===== config.mk =====
export PLATFORM = ihp-sg13g2
export DESIGN_NAME = bounce_monitor
export DESIGN_NICKNAME = d
export VERILOG_FILES = /design/src/rtl/bounce_pkg.sv /design/src/rtl/event_fifo.sv /design/src/rtl/bounce_monitor.sv
export SDC_FILE = /design/constraint.sdc
export NUM_CORES = 1
export LEC_CHECK = 0
export CAP_MARGIN = 20
export CORE_ASPECT_RATIO = 0.6
export CORE_MARGIN = 17
export CORE_UTILIZATION = 41
export DETAILED_ROUTE_END_ITERATION = 16
export DONT_BUFFER_PORTS = 1
export GPL_TIMING_DRIVEN = 0
export HOLD_SLACK_MARGIN = 0.08
export PLACE_DENSITY = 0.59
export RECOVER_POWER = 100
export SYNTH_ARGS = -nofsm -noshare
export SYNTH_HDL_FRONTEND = slang
export SYNTH_HIERARCHICAL = 1
export SYNTH_SLANG_ARGS = --single-unit

===== constraint.sdc =====
create_clock -name clk -period 3.49 [get_ports clk]
set_clock_uncertainty 0.15 [all_clocks]
set_input_delay 0.5235 -clock clk [delete_from_list [all_inputs] [get_ports clk]]
set_output_delay 0.5235 -clock clk [all_outputs]
set_load 0.005 [all_outputs]

===== src/rtl/bounce_pkg.sv =====
// Shared definitions for the bounce monitor: tracker state encoding, event kind
// constants and the sample width.
package bounce_pkg;

    localparam int unsigned SAMPLE_W = 32;

    // Tracker state; the numeric value is exported directly on the dir port.
    typedef enum logic [1:0] {
        EMPTY = 2'd0,
        FLAT  = 2'd1,
        UP    = 2'd2,
        DOWN  = 2'd3
    } state_e;

    localparam logic PEAK   = 1'b0;
    localparam logic VALLEY = 1'b1;

endpackage


===== src/rtl/event_fifo.sv =====
// Synchronous FIFO holding detected events.
// Ports:
//   clk, rst      clock, synchronous active-high reset (empties the FIFO)
//   push, wdata   write request and payload
//   pop           read request; ignored while empty
//   rdata         head entry (don't-care while empty)
//   full, empty   occupancy flags
// A push while full is accepted only when a pop happens on the same edge.
module event_fifo #(
    parameter int unsigned DEPTH = 4,
    parameter int unsigned WIDTH = 8
) (
    input  logic             clk,
    input  logic             rst,
    input  logic             push,
    input  logic             pop,
    input  logic [WIDTH-1:0] wdata,
    output logic [WIDTH-1:0] rdata,
    output logic             full,
    output logic             empty
);

    localparam int unsigned AW = (DEPTH > 1) ? $clog2(DEPTH) : 1;

    logic [WIDTH-1:0] mem_q [DEPTH];
    logic [AW-1:0]    rd_ptr_q, rd_ptr_d;
    logic [AW-1:0]    wr_ptr_q, wr_ptr_d;
    logic [AW:0]      count_q, count_d;
    logic             do_push, do_pop;

    assign full    = (count_q == (AW+1)'(DEPTH));
    assign empty   = (count_q == '0);
    assign do_pop  = pop && !empty;
    assign do_push = push && (!full || do_pop);
    assign rdata   = mem_q[rd_ptr_q];

    always_comb begin
        rd_ptr_d = rd_ptr_q;
        wr_ptr_d = wr_ptr_q;
        count_d  = count_q;
        // DEPTH is a power of two, so pointers wrap naturally.
        if (do_pop) begin
            rd_ptr_d = rd_ptr_q + AW'(1);
        end
        if (do_push) begin
            wr_ptr_d = wr_ptr_q + AW'(1);
        end
        if (do_push && !do_pop) begin
            count_d = count_q + (AW+1)'(1);
        end else if (do_pop && !do_push) begin
            count_d = count_q - (AW+1)'(1);
        end
    end

    always_ff @(posedge clk) begin
        if (rst) begin
            rd_ptr_q <= '0;
            wr_ptr_q <= '0;
            count_q  <= '0;
        end else begin
            rd_ptr_q <= rd_ptr_d;
            wr_ptr_q <= wr_ptr_d;
            count_q  <= count_d;
        end
    end

    // Storage needs no reset; the count gates visibility.
    always_ff @(posedge clk) begin
        if (do_push) begin
            mem_q[wr_ptr_q] <= wdata;
        end
    end

endmodule


===== src/rtl/bounce_monitor.sv =====
// Tracks the direction of an accepted sample stream and reports turning points.
// An UP->DOWN turn emits a peak, a DOWN->UP turn emits a valley; the event value
// is the sample before the turn and the period is the number of accepted samples
// since the previous event. Events are queued in a FIFO for a ready/valid consumer.
// Ports:
//   clk, rst                      clock, synchronous active-high reset
//   sample_in, sample_en          signed sample and its accept strobe
//   evt_valid, evt_ready          FIFO head handshake
//   evt_kind, evt_value, evt_period  head event fields
//   peak_count, valley_count      wrapping detection counters (include drops)
//   dir                           current tracker state
//   overflow                      sticky: an event was dropped on a full FIFO
module bounce_monitor
    import bounce_pkg::*;
#(
    parameter int unsigned FIFO_DEPTH = 4,
    parameter int unsigned PERIOD_W   = 16
) (
    input  logic                       clk,
    input  logic                       rst,
    input  logic signed [SAMPLE_W-1:0] sample_in,
    input  logic                       sample_en,
    output logic                       evt_valid,
    input  logic                       evt_ready,
    output logic                       evt_kind,
    output logic signed [SAMPLE_W-1:0] evt_value,
    output logic [PERIOD_W-1:0]        evt_period,
    output logic [PERIOD_W-1:0]        peak_count,
    output logic [PERIOD_W-1:0]        valley_count,
    output logic [1:0]                 dir,
    output logic                       overflow
);

    localparam int unsigned EVT_W = 1 + SAMPLE_W + PERIOD_W;

    state_e                     state_q, state_d;
    logic signed [SAMPLE_W-1:0] prev_q, prev_d;
    logic [PERIOD_W-1:0]        smp_cnt_q, smp_cnt_d;
    logic [PERIOD_W-1:0]        peak_cnt_q, peak_cnt_d;
    logic [PERIOD_W-1:0]        valley_cnt_q, valley_cnt_d;
    logic                       overflow_q, overflow_d;

    logic                       is_peak, is_valley;
    logic                       evt_push, evt_pop;
    logic [PERIOD_W-1:0]        cnt_inc;
    logic [EVT_W-1:0]           evt_wdata, evt_rdata;
    logic                       fifo_full, fifo_empty;

    assign evt_push  = is_peak || is_valley;
    assign evt_valid = !fifo_empty;
    assign evt_pop   = evt_valid && evt_ready;
    assign evt_wdata = {(is_valley ? VALLEY : PEAK), prev_q, cnt_inc};

    always_comb begin
        state_d      = state_q;
        prev_d       = prev_q;
        smp_cnt_d    = smp_cnt_q;
        peak_cnt_d   = peak_cnt_q;
        valley_cnt_d = valley_cnt_q;
        is_peak      = 1'b0;
        is_valley    = 1'b0;
        // Saturating increment; also the reported period on an event sample.
        cnt_inc      = (&smp_cnt_q) ? smp_cnt_q : smp_cnt_q + PERIOD_W'(1);

        if (sample_en) begin
            prev_d    = sample_in;
            smp_cnt_d = cnt_inc;
            unique case (state_q)
                EMPTY: state_d = FLAT;
                FLAT: begin
                    if (sample_in > prev_q) begin
                        state_d = UP;
                    end else if (sample_in < prev_q) begin
                        state_d = DOWN;
                    end
                end
                UP: begin
                    if (sample_in < prev_q) begin
                        state_d = DOWN;
                        is_peak = 1'b1;
                    end
                end
                DOWN: begin
                    if (sample_in > prev_q) begin
                        state_d   = UP;
                        is_valley = 1'b1;
                    end
                end
                default: state_d = EMPTY;
            endcase
            if (is_peak || is_valley) begin
                smp_cnt_d = '0;
            end
        end

        if (is_peak) begin
            peak_cnt_d = peak_cnt_q + PERIOD_W'(1);
        end
        if (is_valley) begin
            valley_cnt_d = valley_cnt_q + PERIOD_W'(1);
        end
        // A pop on the same edge frees a slot, so only full-without-pop drops.
        overflow_d = overflow_q || (evt_push && fifo_full && !evt_pop);
    end

    always_ff @(posedge clk) begin
        if (rst) begin
            state_q      <= EMPTY;
            prev_q       <= '0;
            smp_cnt_q    <= '0;
            peak_cnt_q   <= '0;
            valley_cnt_q <= '0;
            overflow_q   <= 1'b0;
        end else begin
            state_q      <= state_d;
            prev_q       <= prev_d;
            smp_cnt_q    <= smp_cnt_d;
            peak_cnt_q   <= peak_cnt_d;
            valley_cnt_q <= valley_cnt_d;
            overflow_q   <= overflow_d;
        end
    end

    event_fifo #(
        .DEPTH (FIFO_DEPTH),
        .WIDTH (EVT_W)
    ) u_event_fifo (
        .clk   (clk),
        .rst   (rst),
        .push  (evt_push),
        .pop   (evt_pop),
        .wdata (evt_wdata),
        .rdata (evt_rdata),
        .full  (fifo_full),
        .empty (fifo_empty)
    );

    assign evt_kind     = evt_rdata[EVT_W-1];
    assign evt_value    = evt_rdata[EVT_W-2 -: SAMPLE_W];
    assign evt_period   = evt_rdata[PERIOD_W-1:0];
    assign peak_count   = peak_cnt_q;
    assign valley_count = valley_cnt_q;
    assign dir          = state_q;
    assign overflow     = overflow_q;

endmodule


==> results of run 1 <==
-- synth_stat cells (all sizes together), types with 2 or more instances --
library cell	count
nor3	10
mux2	208
nor2b	46
and2	12
nor4	15
a221oi	6
nor2	43
or3	2
or2	3
xor2	17
and4	7
dfrbpq	288
nand3b	5
nand3	17
o21ai	37
tiehi	2
a21oi	56
a21o	8
mux4	49
nand2	99
buf	71
nand4	18
inv	27
nand2b	59
xnor2	22
and3	9
-- cell type report --
type                            instances  area, µm²
Timing Repair Buffer                   61        457
Fill cell                            3329      30700
Clock buffer                           49       2220
Tie cell                              288       2090
Multi-Input combinational cell        749      10400
Sequential cell                       288      14100
Buffer                                 71        749
Inverter                               27        147
-- stage by stage --
stage / total power, mW / hold slack [ns]
floorplan: 5.00 / 0.112
detailed placement: 5.11 / 0.133
finish: 8.13 / 0.138
CTS: 8.18 / 0.141
global placement: 5.09 / 0.130
global route: 8.35 / 0.144
-- where the power goes --
part / total (mW) / internal [mW] / switching (mW)
clock: 3.07 / 2.04 / 1.03
sequential: 4.71 / 4.64 / 0.0640
combinational: 0.355 / 0.184 / 0.171
total: 8.13 / 6.87 / 1.26
-- worst register-to-register path: stages, from the launching register on --
cell and delay [ns]:
dfrbpq_1 0.28, xnor2_1 0.13, and4_1 0.22, a221oi_1 0.11, o21ai_1 0.14, nand4_1 0.21, a21oi_2 0.14, and3_2 0.24
nand2b_1 0.13, buf_1 0.17, and2_1 0.12, o21ai_1 0.11, nor2_2 0.12, buf_8 0.10, buf_2 0.18, buf_8 0.12
buf_1 0.23, mux2_1 0.22
-- flip-flops by register name, summed over array words and instances, names as in the netlist, named ones only --
register / cells
u_event_fifo/wr_ptr_q: 2
u_event_fifo/count_q: 3
u_event_fifo/mem_q: 196
dir: 2
u_event_fifo/rd_ptr_q: 2
smp_cnt_q: 16
prev_q: 32
overflow: 1
valley_count: 16
peak_count: 16
-- final timing paths --
check	to	startpoint	slack [ns]	cells past startpoint
setup / recovery	u_event_fifo/mem_q[3][45]$_DFFE_PP_	prev_q[17]$_SDFFE_PP0P_	0.25	17
hold / removal	smp_cnt_q[7]$_SDFFE_PP0P_	smp_cnt_q[7]$_SDFFE_PP0P_	0.14	2
setup reg to reg	u_event_fifo/mem_q[3][45]$_DFFE_PP_	prev_q[17]$_SDFFE_PP0P_	0.25	17
hold reg to reg	smp_cnt_q[7]$_SDFFE_PP0P_	smp_cnt_q[7]$_SDFFE_PP0P_	0.14	2
-- cells by family (layout without fill, tap and decap cells) --
group	after synthesis	count (layout)	synth area share [%]
xor gates and xnor gates	39	39	2.21
other	2	288	0.0568
buffers and inverters	98	208	4.01
DFF	288	288	55.2
muxes	257	257	22.1
and+or+nand+nor	345	345	12.4
AOI/OAI and AO/OA	108	108	4.10
-- routing by layer --
metal / wire, µm / track usage (%)
Metal3: 24800 / 14.8
Metal2: 23800 / 17.4
Metal5: 0 / 0
Metal4: 353 / 0.0476
-- repair_timing --
item / 4_1_cts / 5_1_grt
gates resized for setup: 5 / 3
setup buffers: 6 / 0
pin swaps: 5 / 0
endpoints found under the setup margin: 68 / 8
==> summary.txt, run 1 <==
Place
  • RD Place Congestion: between 0.5 and 0.6
  • Count of buffers from port buffering: 0
  • HPWL Detailed: approximately 37 mm
  • Cell Area, Placed: 28000 µm²
  • Worst slack, placed: -0.636 ns
  • Placed instance count: 1478

Synth
  • Mapped Cells: around 1100
  • Most common flop cell mapped by yosys: dfrbpq_1
  • Cell variety after synth: 40
  • Cell Area, Synth: roughly 26000 µm²
  • Yosys top cell by area: dfrbpq_1
  • Yosys top cell area share: a little under three fifths
  • Sequential fraction of the synthesis area: between 50% and 60%
  • Synth area leaders: dfrbpq_1 55%, mux2_1 15%, mux4_1 7.3%, nand2_1 2.3%, nand2b_1 2.1%
  • Avg Inst Size Synth: 22.5 µm²
  • Yosys warns: 4
  • FF+latch count, synth: 288

Floorplanning
  • Die Height: between 200 and 250 µm
  • Starting density of the core: 42.0%
  • N_taps: 0
  • Core box area: 60900 µm²
  • Die footprint: approximately 81000 µm²
  • Die X: 356 µm
  • Placement Rows: 50
  • Top Ports: ~120

Critical path
  • CP max FO: 8
  • WP buf/inv: 5
  • Required time of the critical path: about 3.5 ns
  • Max incr delay on CP: roughly 0.28 ns
  • CP max stage cell: dfrbpq_1
  • Setup crit start kind: flip-flop
  • Worst setup path category: flip-flop to flip-flop
  • CP Cell Sequence: xnor2_1 -> and4_1 -> a221oi_1 -> o21ai_1 -> nand4_1 -> a21oi_2 -> and3_2 -> nand2b_1 -> buf_1 -> and2_1 -> o21ai_1 -> nor2_2 -> buf_8 -> buf_2 -> buf_8 -> buf_1 -> mux2_1
  • Critical path's top delay family: simple AND/OR/NAND/NOR gates
  • Worst endpoint data arrival time: roughly 3.2 ns
  • CP endpoint kind: flip-flop

STA
  • Final Hold Viols: 0
  • Max frequency: just over 300 MHz
  • Fin crit period: 3.24 ns
  • # setup viols final: 0
  • Unrepaired setup endpoints after global routing: false
  • Worst-margin pin slew: about 0.74 ns
  • PnR worst setup slack: 0.255 ns
  • Fin. max-slew vios: 0
  • Pins over their fanout limit: 0
  • Slew HR: 70.3%
  • Final period util: between 90% and 100%
  • Final setup TNS: 0 ns

Power and ir drop
  • Pwr/cell area: approximately 270 nW/µm²
  • Max VDD drop: between 3 and 4 mV
  • LEAKAGE: around 2100 nW

Clock tree
  • Hold-fix buffers, CTS: 0
  • Clk buf depth: 3
  • CTS root buffer: buf_16
  • Number of buffers created by CTS: 45
  • Worst skew pair latency: between 0.2 and 0.3 ns
  • Clock tree sinks: 288
  • H-tree levels: 3
  • Clock transition at path regs: roughly 0.02 ns
  • CTS tree: done

GRT
  • First-pass GRT wire length: 73.7 mm
  • Number of global-route vias before repair: a little under 10000
  • Largest net degree at the start of global routing: 9
  • GRT Overall Usage: between 8 and 9%
  • Initial antenna violation count: 0
  • Grt total ovfl: 0

Layout
  • Share of cells above drive strength 1: 6.85%
  • Post-route cell area: between 30000 and 40000 µm²
  • Nets: ~1600
  • Diode count: 0
  • Area Overhead vs Synth: 18.1%
  • Finished Core Util: between 40% and 50%
  • Finished Layout Cells: between 1500 and 2000
  • Most frequent cells in the layout: 288 x dfrbpq_1, 288 x tiehi, 208 x mux2_1

Drt
  • First DRT Iteration DRCs: approximately 330
  • Vias: 8909
  • Post-route antenna net violation count: 0
  • WL per Instance: between 30 and 40 µm
  • Vias per inst: 5.81
  • Residual DRC: 0
  • Routed wire length: 48.9 mm
  • Initial DRT Pass Iterations: 4

Job
  • Max cap viols: 0

Hold path
  • HP Class: flip-flop to flip-flop

Outcome
  • Status: complete, no violations
Note: power is estimated with default switching activity, not from simulation.
==> run 2, diff against run 1 <==
--- a/config.mk
+++ b/config.mk
@@ -17,5 +17,4 @@
 export RECOVER_POWER = 100
 export SYNTH_ARGS = -nofsm -noshare
 export SYNTH_HDL_FRONTEND = slang
-export SYNTH_HIERARCHICAL = 1
 export SYNTH_SLANG_ARGS = --single-unit
==> summary.txt, run 2 <==
STA
  • Fin crit period: 3.19 ns (-0.0447 ns)
  • Unrepaired setup endpoints after global routing: false
  • # setup viols final: 0 (unchanged)
  • Final period util: 91.4% (-1.3 points)
  • Slew HR: 81.1% (+11 points)
  • Final Hold Viols: 0 (unchanged)
  • Worst-margin pin slew: 0.475 ns (-0.269 ns)
  • Pins over their fanout limit: 0 (unchanged)
  • Hold Worst Slack: 0.133 ns (-0.00453 ns)
  • Fin. max-slew vios: 0 (unchanged)
  • PnR worst setup slack: 0.300 ns (+0.0447 ns)
  • Max frequency: 313 MHz (+1.4%)

Synth
  • Most common flop cell mapped by yosys: dfrbpq_1
  • Synth area leaders: dfrbpq_1 55%, mux2_1 14%, mux4_1 7.2%, nand2_1 3.3%, xnor2_1 2.2%
  • Cell variety after synth: 37 (-7.5%)
  • Yosys top cell by area: dfrbpq_1
  • Most frequent cell after synthesis: dfrbpq_1
  • FF+latch count, synth: 288 (unchanged)
  • Mapped Cells: 1174 (+3.3%)
  • Cell Area, Synth: 25900 µm² (+1.2%)
  • Yosys warns: 1 (-3)
  • Avg Inst Size Synth: 22.0 µm² (-2.0%)
  • Yosys top cell area share: 54.5% (-0.66 points)
  • Commonest cells post-synth: 288 x dfrbpq_1, 201 x mux2_1, 117 x nand2_1
  • Sequential fraction of the synthesis area: 54.5% (-0.66 points)

Layout
  • Max reg flops: 196 (unchanged)
  • Biggest register: u_event_fifo.mem_q
  • FILL cells: 3342 (+0.39%)
  • Diode count: 0 (unchanged)
  • Top flop regs: u_event_fifo.mem_q: 196 flops, prev_q: 32 flops
  • Nets: 1603 (+2.3%)
  • Most frequent cells in the layout: 288 x dfrbpq_1, 288 x tiehi, 201 x mux2_1
  • Share of cells above drive strength 1: 5.23% (-1.6 points)
  • Area Overhead vs Synth: 17.3%

Floorplanning
  • Starting density of the core: 42.3% (+0.26 points)
  • Core box area: 61200 µm² (+0.60%)
  • Die Height: 229 µm (+0.51%)
  • Top Ports: 121 (unchanged)
  • Placement Rows: 50 (unchanged)
  • Die footprint: 81900 µm² (+1.1%)
  • Die X: 358 µm (+0.55%)
  • N_taps: 0 (unchanged)

Critical path
  • Required time of the critical path: 3.49 ns (about the same)
  • Slack of the worst reg-to-reg path: 0.30 ns (+0.04 ns)
  • Setup crit start kind: flip-flop
  • WP depth: 19 (+2)
  • Reg-to-reg critical path startpoint: prev_q[30]$_SDFFE_PP0P_
  • Worst endpoint data arrival time: 3.19 ns (-0.04 ns)
  • Path depth of the worst reg2reg path: 19 (+2)
  • CP endpoint kind: flip-flop
  • Critical path's top delay family: buffers and inverters
  • CP max FO: 8 (unchanged)
  • CP Cell Sequence: buf_1 -> buf_1 -> nand2b_1 -> nand4_1 -> or4_1 -> buf_4 -> nor4_2 -> a221oi_1 -> buf_1 -> a21o_1 -> mux2_1 -> buf_4 -> and3_2 -> buf_8 -> buf_16 -> buf_2 -> buf_16 -> buf_1 -> mux2_1
  • CP max stage cell: buf_1
  • Top cell by count, worst path: buf_1
  • Worst flop-to-flop path endpoint: u_event_fifo.mem_q[3][45]$_DFFE_PP_
  • Max incr delay on CP: 0.27 ns (about the same)
  • CP Launch Point: prev_q[30]$_SDFFE_PP0P_
  • WP buf/inv: 10 (+5)
  • Worst setup path category: flip-flop to flip-flop
  • Critical Path Sink: u_event_fifo.mem_q[3][45]$_DFFE_PP_

Clock tree
  • Worst skew pair latency: 0.27 ns (about the same)
  • CTS tree: done
  • Number of buffers created by CTS: 45 (unchanged)
  • CTS root buffer: buf_16
  • Hold-fix buffers, CTS: 0 (unchanged)
  • Clock tree sinks: 288 (unchanged)
  • Clk buf depth: 3 (unchanged)
  • # Post-CTS Setup Buffers: 0 (-6)
  • H-tree levels: 3 (unchanged)
  • PostCTS Resize Cnt: 0 (-5)
  • Clock transition at path regs: 0.02 ns (about the same)

GRT
  • Largest net degree at the start of global routing: 9 (unchanged)
  • GRT Overall Usage: 8.09% (+0.072 points)
  • Number of global-route vias before repair: 9678 (-0.37%)
  • Grt total ovfl: 0 (unchanged)
  • First-pass GRT wire length: 74.8 mm (+1.5%)
  • Initial antenna violation count: 0 (unchanged)

Hold path
  • HP Class: flip-flop to flip-flop
  • Hold path cells: 2 (unchanged)

Drt
  • Post-route antenna net violation count: 0 (unchanged)
  • Vias: 9066 (+1.8%)
  • Residual DRC: 0 (unchanged)
  • Routed wire length: 50.0 mm (+2.2%)
  • Initial DRT Pass Iterations: 4 (unchanged)
  • Vias per inst: 5.78 (-0.57%)
  • WL per Instance: 31.9 µm (-0.12%)
  • First DRT Iteration DRCs: 391 (+19%)

Place
  • Worst slack, placed: -0.0688 ns (+0.568 ns)
  • RD Place Congestion: 0.491 (-2.0%)
  • Count of buffers from port buffering: 0 (unchanged)
  • HPWL Detailed: 39.0 mm (+4.4%)

Power and ir drop
  • Pwr/cell area: 271 nW/µm² (+0.41%)
  • Max VDD drop: 4.29 mV (+17%)
  • LEAKAGE: 2110 nW (+0.69%)

Outcome
  • Status: complete, no violations

Job
  • Max cap viols: 0 (unchanged)
## run 2: power breakdown
part | switching, mW | internal (mW) | total (mW)
clock | 1.03 | 2.04 | 3.07
combinational | 0.225 | 0.221 | 0.446
sequential | 0.0415 | 4.65 | 4.69
total | 1.29 | 6.92 | 8.21
## run 2: layout make-up
type                    instances  area, µm²  share of cell area (%)
multi-input cells             744      10200                    33.8
tie cells                     288       2090                    6.89
flip-flops and latches        288      14100                    46.5
inverters                      28        152                   0.502
clock buffers                  49       2220                    7.32
plain buffers                 113       1100                    3.62
repair buffers                 59        430                    1.42
## run 2: worst register-to-register path: stages (launching register included)
cell and delay (ns):
dfrbpq_1 0.16, buf_1 0.07, buf_1 0.13, nand2b_1 0.07, nand4_1 0.12, or4_1 0.23
buf_4 0.09, nor4_2 0.15, a221oi_1 0.21, buf_1 0.15, a21o_1 0.14, mux2_1 0.15
buf_4 0.12, and3_2 0.16, buf_8 0.09, buf_16 0.07, buf_2 0.19, buf_16 0.13
buf_1 0.27, mux2_1 0.23
## run 2: routing by layer
layer   vias up  routed length [µm]  GRT usage [%]
Metal5        -                   0              0
Metal4        0                 525              0
Metal3       84               25400           15.0
Metal2     4113               24100           17.5
Metal1     4869                   -              -
## run 2: how the worst min path moves through the flow
stage / end / slack, ns / from
final: smp_cnt_q[5]$_SDFFE_PP0P_ / 0.13 / smp_cnt_q[5]$_SDFFE_PP0P_
after floorplan: smp_cnt_q[4]$_SDFFE_PP0P_ / 0.11 / smp_cnt_q[4]$_SDFFE_PP0P_
after global placement: smp_cnt_q[5]$_SDFFE_PP0P_ / 0.12 / smp_cnt_q[5]$_SDFFE_PP0P_
after CTS: smp_cnt_q[5]$_SDFFE_PP0P_ / 0.14 / smp_cnt_q[5]$_SDFFE_PP0P_
after global routing: prev_q[20]$_SDFFE_PP0P_ / 0.15 / sample_in[20]
after detailed placement: smp_cnt_q[5]$_SDFFE_PP0P_ / 0.13 / smp_cnt_q[5]$_SDFFE_PP0P_
## run 2: cells by family (layout without fill, tap and decap cells)
| kind of cell | after synthesis | after routing | share of synthesized area [%] |
|---|---|---|---|
| AND/OR/NAND/NOR | 338 | 338 | 11.5 |
| flip-flops | 288 | 288 | 54.5 |
| multiplexers | 250 | 250 | 21.3 |
| buffers and inverters | 141 | 249 | 5.76 |
| AO/OA/AOI/OAI | 98 | 98 | 3.62 |
| XOR/XNOR | 58 | 58 | 3.25 |
| other | 1 | 288 | 0.0281 |
## run 2: per-stage QoR
step / area (µm²) / power (mW) / setup TNS [ns] / utilization (%) / instances
finish: 30400 / 8.21 / 0 / 49.6 / 1569
global route: 30400 / 8.43 / 0 / 49.6 / 1569
CTS: 30600 / 8.26 / 0 / 50.0 / 1569
detailed placement: 28400 / 5.19 / -0.531 / 46.4 / 1520
global placement: 28000 / 5.17 / 0 / 45.7 / 1461
floorplan: 28000 / 5.06 / 0 / - / 1461
==> run 3, diff against run 2 <==
--- a/config.mk
+++ b/config.mk
@@ -6,14 +6,16 @@
 export NUM_CORES = 1
 export LEC_CHECK = 0
 export CAP_MARGIN = 20
+export CELL_PAD_IN_SITES_DETAIL_PLACEMENT = 0
+export CELL_PAD_IN_SITES_GLOBAL_PLACEMENT = 1
 export CORE_ASPECT_RATIO = 0.6
 export CORE_MARGIN = 17
-export CORE_UTILIZATION = 41
+export CORE_UTILIZATION = 53
 export DETAILED_ROUTE_END_ITERATION = 16
 export DONT_BUFFER_PORTS = 1
 export GPL_TIMING_DRIVEN = 0
 export HOLD_SLACK_MARGIN = 0.08
-export PLACE_DENSITY = 0.59
+export PLACE_DENSITY = 0.84
 export RECOVER_POWER = 100
 export SYNTH_ARGS = -nofsm -noshare
 export SYNTH_HDL_FRONTEND = slang
==> summary.txt, run 3 (same netlist as run 2, synthesis figures left out) <==
Floorplanning
  • Top Ports: 121 (unchanged)
  • Core box area: 47300 µm² (-23%)
  • Starting density of the core: 54.7% (+12 points)
  • Placement Rows: 44 (-12%)
  • N_taps: 0 (unchanged)
  • Die Height: 205 µm (-10%)
  • Die footprint: 65500 µm² (-20%)
  • Die X: 319 µm (-11%)

Place
  • Count of buffers from port buffering: 0 (unchanged)
  • Worst slack, placed: 0.0300 ns (+0.0987 ns)
  • RD Place Congestion: 0.503 (+2.4%)
  • Cell Area, Placed: 28400 µm² (unchanged)
  • HPWL Detailed: 37.7 mm (-3.4%)

Hold path
  • HP Class: flip-flop to flip-flop
  • Hold path cells: 2 (unchanged)

Layout
  • Share of cells above drive strength 1: 5.74% (+0.51 points)
  • Biggest register: u_event_fifo.mem_q
  • Most frequent cells in the layout: 288 x dfrbpq_1, 288 x tiehi, 201 x mux2_1
  • Area Overhead vs Synth: 17.6%
  • FILL cells: 2162 (-35%)
  • Nets: 1603 (unchanged)
  • Post-route cell area: 30400 µm² (+0.25%)
  • Top flop regs: u_event_fifo.mem_q: 196 flops, prev_q: 32 flops
  • Max reg flops: 196 (unchanged)
  • Diode count: 0 (unchanged)

STA
  • Final period util: 92.2% (+0.80 points)
  • # setup viols final: 0 (unchanged)
  • Slew HR: 80.8% (-0.29 points)
  • Pins over their fanout limit: 0 (unchanged)
  • PnR worst setup slack: 0.272 ns (-0.0278 ns)
  • Worst-margin pin slew: 0.482 ns (+0.00728 ns)
  • Fin crit period: 3.22 ns (+0.0278 ns)
  • Fin. max-slew vios: 0 (unchanged)
  • Final Hold Viols: 0 (unchanged)
  • Final setup TNS: 0 ns (unchanged)
  • Max frequency: 311 MHz (-0.86%)
  • Unrepaired setup endpoints after global routing: false

Critical path
  • Setup crit start kind: flip-flop
  • Required time of the critical path: 3.49 ns (about the same)
  • CP max FO: 8 (unchanged)
  • CP endpoint kind: flip-flop
  • Path depth of the worst reg2reg path: 19 (unchanged)
  • Worst setup path category: flip-flop to flip-flop
  • Worst endpoint data arrival time: 3.22 ns (+0.03 ns)

Clock tree
  • CTS root buffer: buf_16
  • Clk buf depth: 3 (unchanged)
  • # Post-CTS Setup Buffers: 0 (unchanged)
  • Number of buffers created by CTS: 45 (unchanged)
  • H-tree levels: 3 (unchanged)
  • CTS tree: done
  • Clock transition at path regs: 0.02 ns (about the same)
  • Worst skew pair latency: 0.27 ns (about the same)
  • Clock tree sinks: 288 (unchanged)

GRT
  • GR Layer Usage Metal2: 20.7% (+3.1 points)
  • Initial antenna violation count: 0 (unchanged)
  • Number of global-route vias before repair: 9805 (+1.3%)
  • Largest net degree at the start of global routing: 9 (unchanged)
  • First-pass GRT wire length: 72.7 mm (-2.8%)
  • Grt total ovfl: 0 (unchanged)
  • GR Util Metal4: 0.0926% (+0.093 points)
  • Top Usage Layer GRT: Metal2
  • GRT Metal3 Usage: 18.1% (+3.1 points)
  • GRT Overall Usage: 9.68% (+1.6 points)

Drt
  • WL per Instance: 30.5 µm (-4.4%)
  • Routed wire length: 47.8 mm (-4.4%)
  • Initial DRT Pass Iterations: 4 (unchanged)
  • Post-route antenna net violation count: 0 (unchanged)
  • Vias: 9094 (+0.31%)
  • Vias per inst: 5.80 (+0.31%)
  • Residual DRC: 0 (unchanged)
  • First DRT Iteration DRCs: 347 (-11%)

Power and ir drop
  • LEAKAGE: 1260 nW (-40%)
  • Pwr/cell area: 269 nW/µm² (-0.56%)
  • Max VDD drop: 4.92 mV (+15%)

Outcome
  • Status: complete, no violations

Job
  • Max cap viols: 0 (unchanged)
## run 3: area by class of cell
type | instances | area (µm²) | share of cell area [%]
clock buffer | 49 | 2220 | 7.30
inverter | 28 | 152 | 0.501
sequential | 288 | 14100 | 46.4
multi-input combinational | 744 | 10200 | 33.7
timing repair buffer | 59 | 430 | 1.41
buffer | 113 | 1170 | 3.86
tie | 288 | 2090 | 6.87
## run 3: through the flow
stage	utilization, %	hold slack [ns]	instances	power (mW)
finish	64.3	0.137	1569	8.19
global route	64.3	0.145	1569	8.38
CTS	64.7	0.136	1569	8.21
detailed placement	60.0	0.128	1520	5.18
global placement	59.1	0.127	1461	5.16
floorplan	-	0.113	1461	5.06
## run 3: worst max-delay path, stage by stage, from the launching register on
cell,delay (ns)
dfrbpq_1,0.16
buf_1,0.07
buf_1,0.13
nand2b_1,0.07
nand4_1,0.13
or4_1,0.24
buf_4,0.10
or4_1,0.28
o21ai_1,0.13
buf_4,0.14
nor3_2,0.04
mux2_1,0.13
buf_4,0.09
nand3b_1,0.05
buf_4,0.12
buf_8,0.08
buf_1,0.30
buf_8,0.17
buf_1,0.27
mux2_1,0.23
## run 3: repair_timing
| action | CTS | global route |
|---|---|---|
| hold buffers | 0 | 0 |
| hold endpoints to repair | 0 | 0 |
| endpoints found under the setup margin | 0 | 8 |
| gates resized for setup | 0 | 1 |
## run 3: routing by layer
metal / up-vias / routed length [µm]
Metal5: - / 0
Metal4: 0 / 564
Metal3: 106 / 24600
Metal2: 4118 / 22700
Metal1: 4870 / -
## run 3: path summary, 6_finish.rpt
| path | start | end | slack (ns) |
|---|---|---|---|
| hold / removal | smp_cnt_q[5]$_SDFFE_PP0P_ | smp_cnt_q[5]$_SDFFE_PP0P_ | 0.14 |
| setup / recovery | prev_q[30]$_SDFFE_PP0P_ | u_event_fifo.mem_q[2][38]$_DFFE_PP_ | 0.27 |
| setup reg to reg | prev_q[30]$_SDFFE_PP0P_ | u_event_fifo.mem_q[2][38]$_DFFE_PP_ | 0.27 |
| hold reg to reg | smp_cnt_q[5]$_SDFFE_PP0P_ | smp_cnt_q[5]$_SDFFE_PP0P_ | 0.14 |
## run 3: power by group
group / total (mW) / switching [mW] / internal, mW
sequential: 4.69 / 0.0403 / 4.65
clock: 3.05 / 1.01 / 2.04
combinational: 0.444 / 0.219 / 0.224
total: 8.19 / 1.27 / 6.92
